$ cat src/rtl/vpg_timing_gen.sv
// Video pattern generator: programmable sync/DE timing with colour bars, grey ramp, checkerboard and solid fill.
// Latency: every output is registered 2 clk after the counter state that produced it; cfg_pending 1 clk after cfg_load.
// Backpressure: none, free-running at the pixel clock; new timing is taken only at the frame boundary.
// Optional build: define VPG_SCROLL_EN to scroll patterns 0 and 2 by one pixel per frame.
module vpg_timing_gen #(
  parameter int COORD_W = 12,
  parameter int DATA_W  = 8,
  parameter int H_TOTAL = 2199,
  parameter int H_SYNC  = 43,
  parameter int H_START = 189,
  parameter int H_END   = 2109,
  parameter int V_TOTAL = 1124,
  parameter int V_SYNC  = 4,
  parameter int V_START = 40,
  parameter int V_END   = 1120
) (
  input  logic                  clk,
  input  logic                  reset,
  input  logic                  cfg_load,
  input  logic [COORD_W-1:0]    cfg_h_total,
  input  logic [COORD_W-1:0]    cfg_h_sync,
  input  logic [COORD_W-1:0]    cfg_h_start,
  input  logic [COORD_W-1:0]    cfg_h_end,
  input  logic [COORD_W-1:0]    cfg_v_total,
  input  logic [COORD_W-1:0]    cfg_v_sync,
  input  logic [COORD_W-1:0]    cfg_v_start,
  input  logic [COORD_W-1:0]    cfg_v_end,
  input  logic                  cfg_hs_neg,
  input  logic                  cfg_vs_neg,
  input  logic [1:0]            cfg_pattern,
  input  logic [3*DATA_W-1:0]   cfg_solid,
  output logic                  cfg_pending,
  output logic                  vid_hs,
  output logic                  vid_vs,
  output logic                  vid_de,
  output logic [DATA_W-1:0]     vid_r,
  output logic [DATA_W-1:0]     vid_g,
  output logic [DATA_W-1:0]     vid_b,
  output logic                  frame_start
);

  typedef struct packed {
    logic [COORD_W-1:0]  h_total;
    logic [COORD_W-1:0]  h_sync;
    logic [COORD_W-1:0]  h_start;
    logic [COORD_W-1:0]  h_end;
    logic [COORD_W-1:0]  v_total;
    logic [COORD_W-1:0]  v_sync;
    logic [COORD_W-1:0]  v_start;
    logic [COORD_W-1:0]  v_end;
    logic                hs_neg;
    logic                vs_neg;
    logic [1:0]          pattern;
    logic [3*DATA_W-1:0] solid;
  } cfg_t;

  localparam cfg_t CFG_RESET = '{
    h_total: COORD_W'(H_TOTAL), h_sync: COORD_W'(H_SYNC),
    h_start: COORD_W'(H_START), h_end: COORD_W'(H_END),
    v_total: COORD_W'(V_TOTAL), v_sync: COORD_W'(V_SYNC),
    v_start: COORD_W'(V_START), v_end: COORD_W'(V_END),
    hs_neg: 1'b0, vs_neg: 1'b0, pattern: 2'd0, solid: '0};

  logic [COORD_W-1:0]  h_cnt_q, h_cnt_d, v_cnt_q, v_cnt_d;
  cfg_t                act_q, act_d, shd_q, shd_d, cfg_in;
  logic                pending_q, pending_d;
  logic                h_wrap, v_wrap, frame_wrap;
`ifdef VPG_SCROLL_EN
  logic [COORD_W-1:0]  offset_q, offset_d;
`endif

  logic                s1_hs_q, s1_hs_d, s1_vs_q, s1_vs_d, s1_de_q, s1_de_d, s1_fs_q, s1_fs_d;
  logic [3*DATA_W-1:0] s1_rgb_q, s1_rgb_d;
  logic                vid_hs_q, vid_hs_d, vid_vs_q, vid_vs_d, vid_de_q, vid_de_d, vid_fs_q, vid_fs_d;
  logic [3*DATA_W-1:0] vid_rgb_q, vid_rgb_d;

  logic                hs_raw, vs_raw, de_raw;
  logic [COORD_W-1:0]  px_x, px_y, act_w, x_bar, x_chk;
  logic [2:0]          bar_idx;
  logic [DATA_W-1:0]   pr, pg, pb;
  logic                unused_bits;

  assign cfg_in = '{
    h_total: cfg_h_total, h_sync: cfg_h_sync, h_start: cfg_h_start, h_end: cfg_h_end,
    v_total: cfg_v_total, v_sync: cfg_v_sync, v_start: cfg_v_start, v_end: cfg_v_end,
    hs_neg: cfg_hs_neg, vs_neg: cfg_vs_neg, pattern: cfg_pattern, solid: cfg_solid};

  // Counter advance (>= wrap recovers from shrinking timing), shadow capture and frame-boundary apply
  always_comb begin
    h_wrap     = (h_cnt_q >= act_q.h_total);
    v_wrap     = (v_cnt_q >= act_q.v_total);
    frame_wrap = h_wrap && v_wrap;
    h_cnt_d    = h_wrap ? '0 : h_cnt_q + COORD_W'(1);
    v_cnt_d    = v_cnt_q;
    if (h_wrap) v_cnt_d = v_wrap ? '0 : v_cnt_q + COORD_W'(1);
    act_d      = act_q;
    shd_d      = shd_q;
    pending_d  = pending_q;
    if (frame_wrap) begin
      if (pending_q) act_d = shd_q;
      pending_d = 1'b0;
    end
    // A load on the apply cycle lands after the old shadow has been taken
    if (cfg_load) begin
      shd_d     = cfg_in;
      pending_d = 1'b1;
    end
`ifdef VPG_SCROLL_EN
    offset_d   = frame_wrap ? offset_q + COORD_W'(1) : offset_q;
`endif
  end

  // Raw sync/DE and pixel colour from the current counter state, then the two-stage output pipe
  always_comb begin
    hs_raw = (h_cnt_q <= act_q.h_sync);
    vs_raw = (v_cnt_q <= act_q.v_sync);
    de_raw = (h_cnt_q > act_q.h_start) && (h_cnt_q <= act_q.h_end) &&
             (v_cnt_q > act_q.v_start) && (v_cnt_q <= act_q.v_end);
    px_x   = h_cnt_q - act_q.h_start - COORD_W'(1);
    px_y   = v_cnt_q - act_q.v_start - COORD_W'(1);
    act_w  = act_q.h_end - act_q.h_start;
`ifdef VPG_SCROLL_EN
    x_bar  = COORD_W'(({1'b0, px_x} + {1'b0, offset_q}) % {1'b0, act_w});
    x_chk  = px_x + offset_q;
`else
    x_bar  = px_x;
    x_chk  = px_x;
`endif
    bar_idx = 3'({x_bar, 3'b000} / {3'b000, act_w});
    pr = '0;
    pg = '0;
    pb = '0;
    case (act_q.pattern)
      // Bar order white..black: red off for bars 2,3,6,7; green off for 4..7; blue off for odd bars
      2'd0: begin
        pr = {DATA_W{~bar_idx[1]}};
        pg = {DATA_W{~bar_idx[2]}};
        pb = {DATA_W{~bar_idx[0]}};
      end
      2'd1: begin
        pr = px_x[COORD_W-1 -: DATA_W];
        pg = pr;
        pb = pr;
      end
      2'd2: begin
        pr = {DATA_W{x_chk[5] ^ px_y[5]}};
        pg = pr;
        pb = pr;
      end
      default: {pr, pg, pb} = act_q.solid;
    endcase
    s1_hs_d   = hs_raw ^ act_q.hs_neg;
    s1_vs_d   = vs_raw ^ act_q.vs_neg;
    s1_de_d   = de_raw;
    s1_fs_d   = (h_cnt_q == '0) && (v_cnt_q == '0);
    s1_rgb_d  = de_raw ? {pr, pg, pb} : '0;
    vid_hs_d  = s1_hs_q;
    vid_vs_d  = s1_vs_q;
    vid_de_d  = s1_de_q;
    vid_fs_d  = s1_fs_q;
    vid_rgb_d = s1_rgb_q;
  end

  assign unused_bits = ^{px_y[COORD_W-1:6], px_y[4:0], x_chk[COORD_W-1:6], x_chk[4:0]};

  // All state and output registers; reset restores parameter timing and drops any pending load
  always_ff @(posedge clk or posedge reset) begin
    if (reset) begin
      h_cnt_q   <= '0;
      v_cnt_q   <= '0;
      act_q     <= CFG_RESET;
      shd_q     <= '0;
      pending_q <= 1'b0;
`ifdef VPG_SCROLL_EN
      offset_q  <= '0;
`endif
      s1_hs_q   <= 1'b0;
      s1_vs_q   <= 1'b0;
      s1_de_q   <= 1'b0;
      s1_fs_q   <= 1'b0;
      s1_rgb_q  <= '0;
      vid_hs_q  <= 1'b0;
      vid_vs_q  <= 1'b0;
      vid_de_q  <= 1'b0;
      vid_fs_q  <= 1'b0;
      vid_rgb_q <= '0;
    end else begin
      h_cnt_q   <= h_cnt_d;
      v_cnt_q   <= v_cnt_d;
      act_q     <= act_d;
      shd_q     <= shd_d;
      pending_q <= pending_d;
`ifdef VPG_SCROLL_EN
      offset_q  <= offset_d;
`endif
      s1_hs_q   <= s1_hs_d;
      s1_vs_q   <= s1_vs_d;
      s1_de_q   <= s1_de_d;
      s1_fs_q   <= s1_fs_d;
      s1_rgb_q  <= s1_rgb_d;
      vid_hs_q  <= vid_hs_d;
      vid_vs_q  <= vid_vs_d;
      vid_de_q  <= vid_de_d;
      vid_fs_q  <= vid_fs_d;
      vid_rgb_q <= vid_rgb_d;
    end
  end

  assign cfg_pending = pending_q;
  assign vid_hs      = vid_hs_q;
  assign vid_vs      = vid_vs_q;
  assign vid_de      = vid_de_q;
  assign frame_start = vid_fs_q;
  assign vid_r       = vid_rgb_q[3*DATA_W-1 -: DATA_W];
  assign vid_g       = vid_rgb_q[2*DATA_W-1 -: DATA_W];
  assign vid_b       = vid_rgb_q[DATA_W-1:0];

endmodule

$ cat config.mk
export PLATFORM = ihp-sg13g2
export DESIGN_NAME = vpg_timing_gen
export DESIGN_NICKNAME = d
export VERILOG_FILES = /design/src/rtl/vpg_timing_gen.sv
export SDC_FILE = /design/constraint.sdc
export NUM_CORES = 1
export LEC_CHECK = 0
export ABC_AREA = 1
export BUFFER_PORTS_ARGS = -buffer_cell sg13g2_buf_2
export CAP_MARGIN = 0
export CELL_PAD_IN_SITES_DETAIL_PLACEMENT = 1
export CELL_PAD_IN_SITES_GLOBAL_PLACEMENT = 2
export CORE_ASPECT_RATIO = 0.6
export CORE_MARGIN = 25
export CORE_UTILIZATION = 40
export DETAILED_ROUTE_END_ITERATION = 16
export HOLD_SLACK_MARGIN = 0.02
export PLACE_DENSITY = 0.89
export SLEW_MARGIN = 0
export SYNTH_ARGS = -nofsm -noshare
export SYNTH_HDL_FRONTEND = slang
export SYNTH_SLANG_ARGS = --single-unit
$ cat constraint.sdc
create_clock -name clk -period 15.4 [get_ports clk]
set_input_delay 2.31 -clock clk [delete_from_list [all_inputs] [get_ports clk]]
set_output_delay 2.31 -clock clk [all_outputs]
set_load 0.05 [all_outputs]
Yosys cells after proc, flatten, opt, wreduce, memory -nomap -nowiden
Cells that the tools add are included.

Register bits after elaboration: 329. Latch bits: 0. Bits in writable memories: 0. ROM bits: 0. Input port bits: 127. Memories: 0.

$add $sub $neg: 7. Multiply operators: 0. Divide/modulo/power cells: 1. Order comparisons: 8. Equality and inequality tests: 2. Shift-type cells: 0. Mux-type cells: 8. Bitwise logic cells: 6. Reduce and logical (&&, ||, !) cells: 10.

Operators by type and width (count): $pmux W8 S3 (3); $le A12 B12 Y1 (4); $add A12 B1 Y12 const B (2); $ge A12 B12 Y1 (2); $gt A12 B12 Y1 (2); $logic_not A12 Y1 (2); $mux W12 (2); $mux W24 (1); $sub A12 B12 Y12 (2); $div A15 B12 Y15 (1); $sub A12 B1 Y12 const B (1); $sub A6 B1 Y6 const B (1); $sub A6 B6 Y6 (1); $logic_and A1 B1 Y1 (5); $not A1 Y1 (3); $xor A1 B1 Y1 (3); $eq A2 B1 Y1 const B (1); $eq A2 B2 Y1 const B (1); $logic_not A2 Y1 (1); $mux W1 (2); $reduce_and A2 Y1 (1); $reduce_bool A2 Y1 (1).

Logic depth before layout (Yosys ltp)
Gate-level depths: netlist of run 1.

Depth in word-level cells: 6. Mapped depth: 192.

Worst setup path before layout of run 1
Ideal clock, no wire load.

Kind: reg-to-reg. Start: register act_q[76] (netlist bit). End: register s1_rgb_q[0]. Setup time: 121 ps. Arrival: 11999 ps. Path slack: 3280 ps. Cell stages (with the launch flop): 181. Buffers on the path: 17. Cell sequence: dfrbpq_1 -> inv_16 -> nor2_2 -> o21ai_1 -> nand2_2 -> nand2_2 -> nand2_2 -> nand3_1 -> nand3_1 -> nand2_2 -> nand3_1 -> nand2_2 -> nand3_1 -> nand2_2 -> nand2_1 -> nand2_2 -> nand2_2 -> buf_8 -> [145 not listed] -> buf_16 -> nand2_1 -> o21ai_1 -> nor2_2 -> nor2_2 -> nand2_2 -> nand2_2 -> nand2_2 -> nand2_2 -> nand2_2 -> nand2_2 -> nand2_2 -> nand2_2 -> nand2_2 -> nand2_2 -> nand2_2 -> buf_8 -> a21oi_2.

Word-level cells in the longest chain between the ends: 5. Elaborated cells on any way between the ends: 9. Those cells by class: add/sub (1); div (1); order compare (1); mux (2); bitwise (1); reduce/logical (3).

RTL lines: start: declaration (line 65) `cfg_t act_q, act_d, shd_q, shd_d, cfg_in;`; start signal: assignment (line 190) `act_q <= act_d;`; $sub A12 B12 Y12 or $le A12 B12 Y1 (tied branches) (line 121, 117); $div A15 B12 Y15 or $logic_and A1 B1 Y1 (tied branches) (line 129, 117); $not A1 Y1 or $logic_and A1 B1 Y1 (tied branches) (line 138, 117); $pmux W8 S3 or $logic_and A1 B1 Y1 (tied branches) (line 133, 118); $mux W24 * (line 156) `s1_rgb_d = de_raw ? {pr, pg, pb} : '0;`; named net s1_rgb_d[0] (line 73) `logic [3*DATA_W-1:0] s1_rgb_q, s1_rgb_d;`; end signal: assignment (line 200) `s1_rgb_q <= s1_rgb_d;`; end: declaration (line 73).

The timed path passes the listed nets; every way through them passes the cells marked *. A chain may end at the register's enable or synchronous reset.

Worst setup path in the final report of run 1
Start: register act_q[76] (netlist bit). End: register s1_rgb_q[5].

Same word-level chain as after synthesis.

==> metrics.md, run 1 <==
| Metric | Value |
|---|---|
| Outcome | `finished, final reports clean` |
| Io pins | `~160` |
| Int Pwr | `0.00175 W` |
| FILL cells | `6794` |
| HP Class | `reg -> reg` |
| # setup viols final | `0` |
| Cell variety after synth | `41` |
| TritonRoute pass-1 iters | `4` |
| Vias | `between 15000 and 20000` |
| Design area | `42200 µm²` |
| Wire length per cell | `32.0 µm` |
| DIE AREA | `131000 µm²` |
| Top FF cell, synth | `dfrbpq_1` |
| Initial antenna violation count | `0` |
| Slew Limit Fails | `0` |
| Die X | `~450 µm` |
| Largest net degree at the start of global routing | `9` |
| Peak VDD IR | `2.48 mV` |
| Final worst-path setup slack | `0.840 ns` |
| Cell with the most instances after synthesis | `nand2_1` |
| Clock Skews | `~0.01 ns` |
| Simple-Gate Fraction of Synth Area | `about a quarter` |
| CTS root buf | `buf_16` |
| CTS sink count | `329` |
| Row count | `63` |
| Sw Share | `15.2%` |
| CP Data Arrival Time | `about 15 ns` |
| Leakage | `roughly 3200 nW` |
| Area of the mapped netlist | `38400 µm²` |
| Period minus WS final | `roughly 15 ns` |
| Max-fanout violation count | `0` |
| Worst setup path startpoint | `act_q[76]` |
| Die span in y | `290 µm` |
| Synth top cells by count | `477 x nand2_1, 329 x dfrbpq_1, 303 x o21ai_1` |
| Main combinational cell family by area after synthesis | `simple AND/OR/NAND/NOR gates` |
| H-tree lvl count | `3` |
| Critical Path Sink Type | `register` |
| Hold-fix buffers at CTS | `0` |
| Max cap viols | `0` |
| R2r worst-path depth | `between 150 and 200` |
| Tap cells | `0` |
| CTS buffer count | `between 50 and 60` |
| Final core utilization | `44.4%` |
| Comb pwr share | `2.9%` |
| Crit share post-route | `approximately 95%` |
| Number of global-route vias before repair | `19665` |
| Tot GR Track Use | `9.33%` |
| Sequential fraction of the synthesis area | `42.0%` |
| Worst slew pin tran | `0.687 ns` |
| RR Startpoint | `act_q[76]` |
| Crit-path slowest cell | `dfrbpq_2` |
| Number of routed nets with antenna violations | `0` |
| Initial Util | `approximately two fifths` |
| Final hold violations | `0` |
| Final WL | `97100 µm` |
| Buffers on Ports | `155` |
| XOR/XNOR Fraction of Synth Area | `approximately 4.3%` |
| Ant. Diodes | `0` |
| CP Launch Type | `register` |
| Pwr dens | `49.0 nW/µm²` |
| DP Wirelength | `around 79000 µm` |
| Clock Power Share | `39.6%` |
| Drt drc | `0` |
| Max incr delay on CP | `approximately 0.23 ns` |
| Post-DR vias/cell | `6.13` |
| Crit path to | `s1_rgb_q[5]` |
| CTS tree | `done` |
| CTS clk-pin slew, worst paths | `0.03 ns` |
| Post-synth top area share | `42.0%` |
| Total power draw | `slightly above 0.002 W` |
| FF-to-FF End | `s1_rgb_q[5]` |
| Synthesized area per cell | `14.3 µm²` |
| Core Region | `around 95000 µm²` |
| Synth Register Bits | `329` |
| Metal4 WL | `1840 µm` |
| Area leader, netlist | `dfrbpq_1` |
| Clk Latency, worst-skew pair | `0.28 ns` |
| Global-route wire length before repair | `144000 µm` |
| Placer Congestion | `between 0.5 and 0.6` |
| Synth top area cells | `dfrbpq_1 42%, nand2_1 9.0%, o21ai_1 7.2%, nand2_2 4.9%, inv_1 4.2%` |
| Switch Pwr | `0.000314 W` |
| Metal3 WL | `48200 µm` |
| Share of cells above drive strength 1 | `19.9%` |
| Crit Path Class | `reg -> reg` |
| Synth warnings | `1` |
| Nets | `3158` |
| Total grt overflow | `0` |
| CTS Buffer Depth | `3` |
| Post-synthesis mux area share | `under 10%` |
| Worst Path Required | `15.55 ns` |
| Flop pwr share | `57.5%` |
| Worst path most repeated cell | `nand2_2` |
| Area of the multi-input gates | `around 18000 µm²` |
| Mapped Cells | `about 2700` |
| Synth Net Count | `2807` |
| DR iter-0 viols | `~890` |
| Max Fclk | `~69 MHz` |
| Reg area | `16100 µm²` |
| Setup WS pre-CTS | `-0.362 ns` |
| P&R area growth vs syn | `9.94%` |
| Post-DP Area | `38500 µm²` |
| Metal2 wire length | `46800 µm` |
| Reg-to-reg setup timing slack | `0.84 ns` |
| Compound-Gate Fraction of Synth Area | `13.6%` |
| Worst-path maximum fanout | `8` |
| Rel. slew slack | `72.6%` |
## state kept, by name, summed over array words and instances (netlist names), 12 cells and up
name,count
v_cnt_q,12
h_cnt_q,12
shd_q,124
vid_rgb_q,24
act_q,124
s1_rgb_q,24
## cell type report
type	instances	share of cell area [%]
multi-input combinational	1847	41.8
sequential	329	38.2
inverter	343	4.87
timing repair buffer	459	8.90
clock inverter	1	0.0129
clock buffer	58	6.23
## worst min path at each step
stage | startpoint | to | slack (ns) | cells after the start
floorplan | s1_fs_q | frame_start | 0.18 | 0
global placement | s1_rgb_q[21] | vid_rgb_q[21] | 0.19 | 0
detailed placement | s1_rgb_q[17] | vid_rgb_q[17] | 0.18 | 0
CTS | s1_rgb_q[21] | vid_rgb_q[21] | 0.19 | 0
global route | s1_rgb_q[21] | vid_rgb_q[21] | 0.19 | 0
finish | s1_rgb_q[21] | vid_rgb_q[21] | 0.19 | 0
## cell usage in the layout (no fill, tap or decap), types with 27 or more instances in the layout
cell / instances
dfrbpq_1: 324
nand3_1: 88
nand2b_1: 50
nor2_2: 61
buf_1: 283
nand2_1: 471
buf_16: 58
nor3_1: 30
o21ai_1: 303
a21oi_1: 108
nand4_1: 30
xor2_1: 42
nor2_1: 170
inv_1: 300
nand2_2: 178
a22oi_1: 52
mux2_1: 33
a21oi_2: 50
buf_2: 165
xnor2_1: 71
nor2b_1: 27
## critical path: cells and delay by family, from the launching register on
family / cells / cell delay [ns]
xor+xnor: 2 / 0.24
simple gates: 144 / 10.87
buf+inv: 16 / 1.46
compound gates: 15 / 1.62
flops: 1 / 0.23
## repair_timing
item | in CTS | in global routing
gates resized for setup | 1 | 44
pin swaps | 7 | 40
setup buffers | 11 | 103
endpoints found under the setup margin | 14 | 16
hold endpoints to repair | 0 | 0
## stage by stage
step                hold WS, ns  std cells  setup TNS [ns]
floorplan                 0.184       2680               0
global placement          0.187       2864               0
detailed placement        0.185       2864           -2.86
CTS                       0.193       2934               0
global route              0.192       3037           -2.66
finish                    0.192       3037               0
## power groups by stage
stage	sequential (W)	clock, W	combinational (W)
floorplan	0.00122	0	0.0000321
global placement	0.00120	0	0.0000579
detailed placement	0.00120	0	0.0000602
CTS	0.00119	0.000819	0.0000611
global route	0.00119	0.000853	0.0000678
finish	0.00119	0.000820	0.0000599
## logic make-up after synthesis
kind of cell	Yosys count
AOI/OAI and AO/OA	529
DFF	329
buffers and inverters	504
muxes	33
xor gates and xnor gates	113
and+or+nand+nor	1172
## routing by layer
layer | vias to the layer above | global-route usage (%) | part of all wire (%)
Metal5 | - | 0.0673 | 0.25
Metal4 | 6 | 0.147 | 1.9
Metal3 | 266 | 17.1 | 50
Metal2 | 8850 | 20.2 | 48
Metal1 | 9507 | - | -
Power figures use the tool's default switching activity.
==> inputs of run 2 (changes only) <==
- CTS_BUF_LIST: unset -> sg13g2_buf_16
- MAX_ROUTING_LAYER: unset -> Metal4
==> run 2 against run 1 <==
Net effect: fmax fell by 0.20%; worst hold slack is essentially flat; critical path depth unchanged; sequential cell count is the same; non-clock buffer count shrank 2; clock power is essentially flat; global-route usage rose by 3.5 points; cell area about the same; register-to-register slack worse by 0.03 ns; critical path type unchanged; critical endpoint unchanged; largest cell class unchanged; largest power group unchanged.
==> metrics.md, run 2 (same netlist as run 1, synthesis figures left out) <==
| Metric | Value |
|---|---|
| Outcome | `finished, final reports clean` |
| Global-route wire length before repair | `144000 µm (+0.39%)` |
| Initial Util | `40.4% (unchanged)` |
| Peak VDD IR | `2.48 mV (+0.27%)` |
| Max cap viols | `0 (unchanged)` |
| Ant. Diodes | `0 (unchanged)` |
| Worst path most repeated cell | `nand2_2` |
| CTS Buffer Depth | `3 (unchanged)` |
| Commonest non-fill, non-tap cell in the layout | `nand2_1` |
| Final worst-path setup slack | `0.811 ns (-0.0296 ns)` |
| CTS root buf | `buf_16` |
| Largest net degree at the start of global routing | `9 (unchanged)` |
| Die X | `450 µm (unchanged)` |
| Max Fclk | `68.5 MHz (-0.20%)` |
| Most frequent cells in the layout | `472 x nand2_1, 324 x dfrbpq_1, 303 x o21ai_1` |
| Nets | `3156 (-0.063%)` |
| Final hold violations | `0 (unchanged)` |
| H-tree lvl count | `3 (unchanged)` |
| Buffers on Ports | `155 (unchanged)` |
| CP delay by family, top | `simple AND/OR/NAND/NOR gates` |
| Leakage | `3250 nW (about the same)` |
| # setup viols final | `0 (unchanged)` |
| Crit-path slowest cell | `dfrbpq_2` |
| DP Wirelength | `78700 µm (unchanged)` |
| Tot GR Track Use | `12.9% (+3.5 points)` |
| Setup TNS Final | `0 ns (unchanged)` |
| Post-DR vias/cell | `6.14 (about the same)` |
| Drt drc | `0 (unchanged)` |
| Worst-path maximum fanout | `8 (unchanged)` |
| Buf/Inv on CP | `16 (unchanged)` |
| DIE AREA | `131000 µm² (unchanged)` |
| Io pins | `156 (unchanged)` |
| Initial antenna violation count | `0 (unchanged)` |
| CTS tree | `done` |
| Wire length per cell | `32.1 µm (+0.28%)` |
| Number of global-route vias before repair | `19789 (+0.63%)` |
| DR iter-0 viols | `889 (unchanged)` |
| Clk Latency, worst-skew pair | `0.28 ns (about the same)` |
| Placer Congestion | `0.637 (+24%)` |
| Number of routed nets with antenna violations | `0 (unchanged)` |
| Crit Path Class | `reg -> reg` |
| Worst slew pin tran | `0.720 ns (+0.0332 ns)` |
| Worst Path Required | `15.55 ns (about the same)` |
| Vias | `18629 (unchanged)` |
| Max-fanout violation count | `0 (unchanged)` |
| Total power draw | `0.00207 W (about the same)` |
| TritonRoute pass-1 iters | `5 (+1)` |
| Clock Skews | `0.00894 ns (-0.000805 ns)` |
| CTS sink count | `329 (unchanged)` |
| P&R area growth vs syn | `9.93% (about the same)` |
| GR Util Metal2 | `20.2% (about the same)` |
| Period minus WS final | `14.59 ns (+0.0296 ns)` |
| GR peak layer | `Metal2` |
| Core Region | `95100 µm² (unchanged)` |
| Global routing usage on Metal4 | `0.147% (unchanged)` |
| Share of cells above drive strength 1 | `19.9% (about the same)` |
| Setup WS pre-CTS | `-0.362 ns (unchanged)` |
| Die span in y | `290 µm (unchanged)` |
| HP Class | `reg -> reg` |
| Critical Path Sink Type | `register` |
| Total grt overflow | `0 (unchanged)` |
| Largest registers | `act_q (124), shd_q (124)` |
| Rel. slew slack | `71.3% (-1.3 points)` |
| CP Data Arrival Time | `14.74 ns (+0.03 ns)` |
| CTS buffer count | `51 (unchanged)` |
| Metal3 Use GR | `17.2% (+0.051 points)` |
| Max incr delay on CP | `0.23 ns (about the same)` |
| Hold-fix buffers at CTS | `0 (unchanged)` |
| CP Launch Type | `register` |
| Pwr dens | `49.0 nW/µm² (about the same)` |
| Crit share post-route | `94.7% (+0.19 points)` |
| CTS clk-pin slew, worst paths | `0.03 ns (about the same)` |
| Final WL | `97300 µm (+0.21%)` |
| Tap cells | `0 (unchanged)` |
| Slew Limit Fails | `0 (unchanged)` |
| Row count | `63 (unchanged)` |
[run 2: final timing paths]
| check | cells after the start | slack, ns | startpoint | endpoint |
|---|---|---|---|---|
| worst max-delay path | 177 | 0.81 | act_q[76] | s1_rgb_q[5] |
| worst min-delay path | 0 | 0.19 | s1_rgb_q[21] | vid_rgb_q[21] |
| worst max register to register | 177 | 0.81 | act_q[76] | s1_rgb_q[5] |
| worst min register to register | 0 | 0.19 | s1_rgb_q[21] | vid_rgb_q[21] |
| max in group asynchronous | 9 | 11.41 | reset | act_q[108] |
| min in group asynchronous | 2 | 2.36 | reset | shd_q[35] |
[run 2: report_power, final]
group / internal (W) / switching [W] / total (W)
registers: 0.00118 / 0.00000734 / 0.00119
logic: 0.0000224 / 0.0000373 / 0.0000600
clock network: 0.000547 / 0.000270 / 0.000820
[run 2: timing repair]
item | CTS | global route
gates resized for setup | 1 | 45
pin swaps | 7 | 47
setup endpoints to repair | 14 | 16
setup buffers | 11 | 101
endpoints found under the hold margin | 0 | 0
[run 2: metal layers]
| metal | wire [µm] | vias up |
|---|---|---|
| Metal1 | - | 9501 |
| Metal2 | 46800 | 8820 |
| Metal3 | 48300 | 308 |
| Metal4 | 2130 | 0 |
| Metal5 | 0 | - |
[run 2: cell type report]
class                           instances  area, µm²
Fill cell                            6794      52900
Multi-Input combinational cell       1847      17600
Sequential cell                       329      16100
Timing Repair Buffer                  457       3760
Clock buffer                           58       2630
Inverter                              343       2060
Clock inverter                          1       5.44
[run 2: worst register-to-register path, delay by kind of cell, from the launching register on]
family          cells  stage delay [ns]
buf+inv            16             1.47
xor+xnor            2             0.24
compound gates     15             1.62
simple gates      144            10.96
flops               1             0.23
[run 2: per-stage QoR]
| stage | util, % | area [µm²] | hold slack, ns | std cells |
|---|---|---|---|---|
| 4_1_cts | 43.4 | 41300 | 0.193 | 2934 |
| 3_5_place_dp | 40.5 | 38500 | 0.185 | 2864 |
| 5_1_grt | 44.4 | 42200 | 0.192 | 3035 |
| 6_report | 44.4 | 42200 | 0.192 | 3035 |
| 2_1_floorplan | - | 38400 | 0.184 | 2680 |
| 3_3_place_gp | 40.5 | 38500 | 0.187 | 2864 |
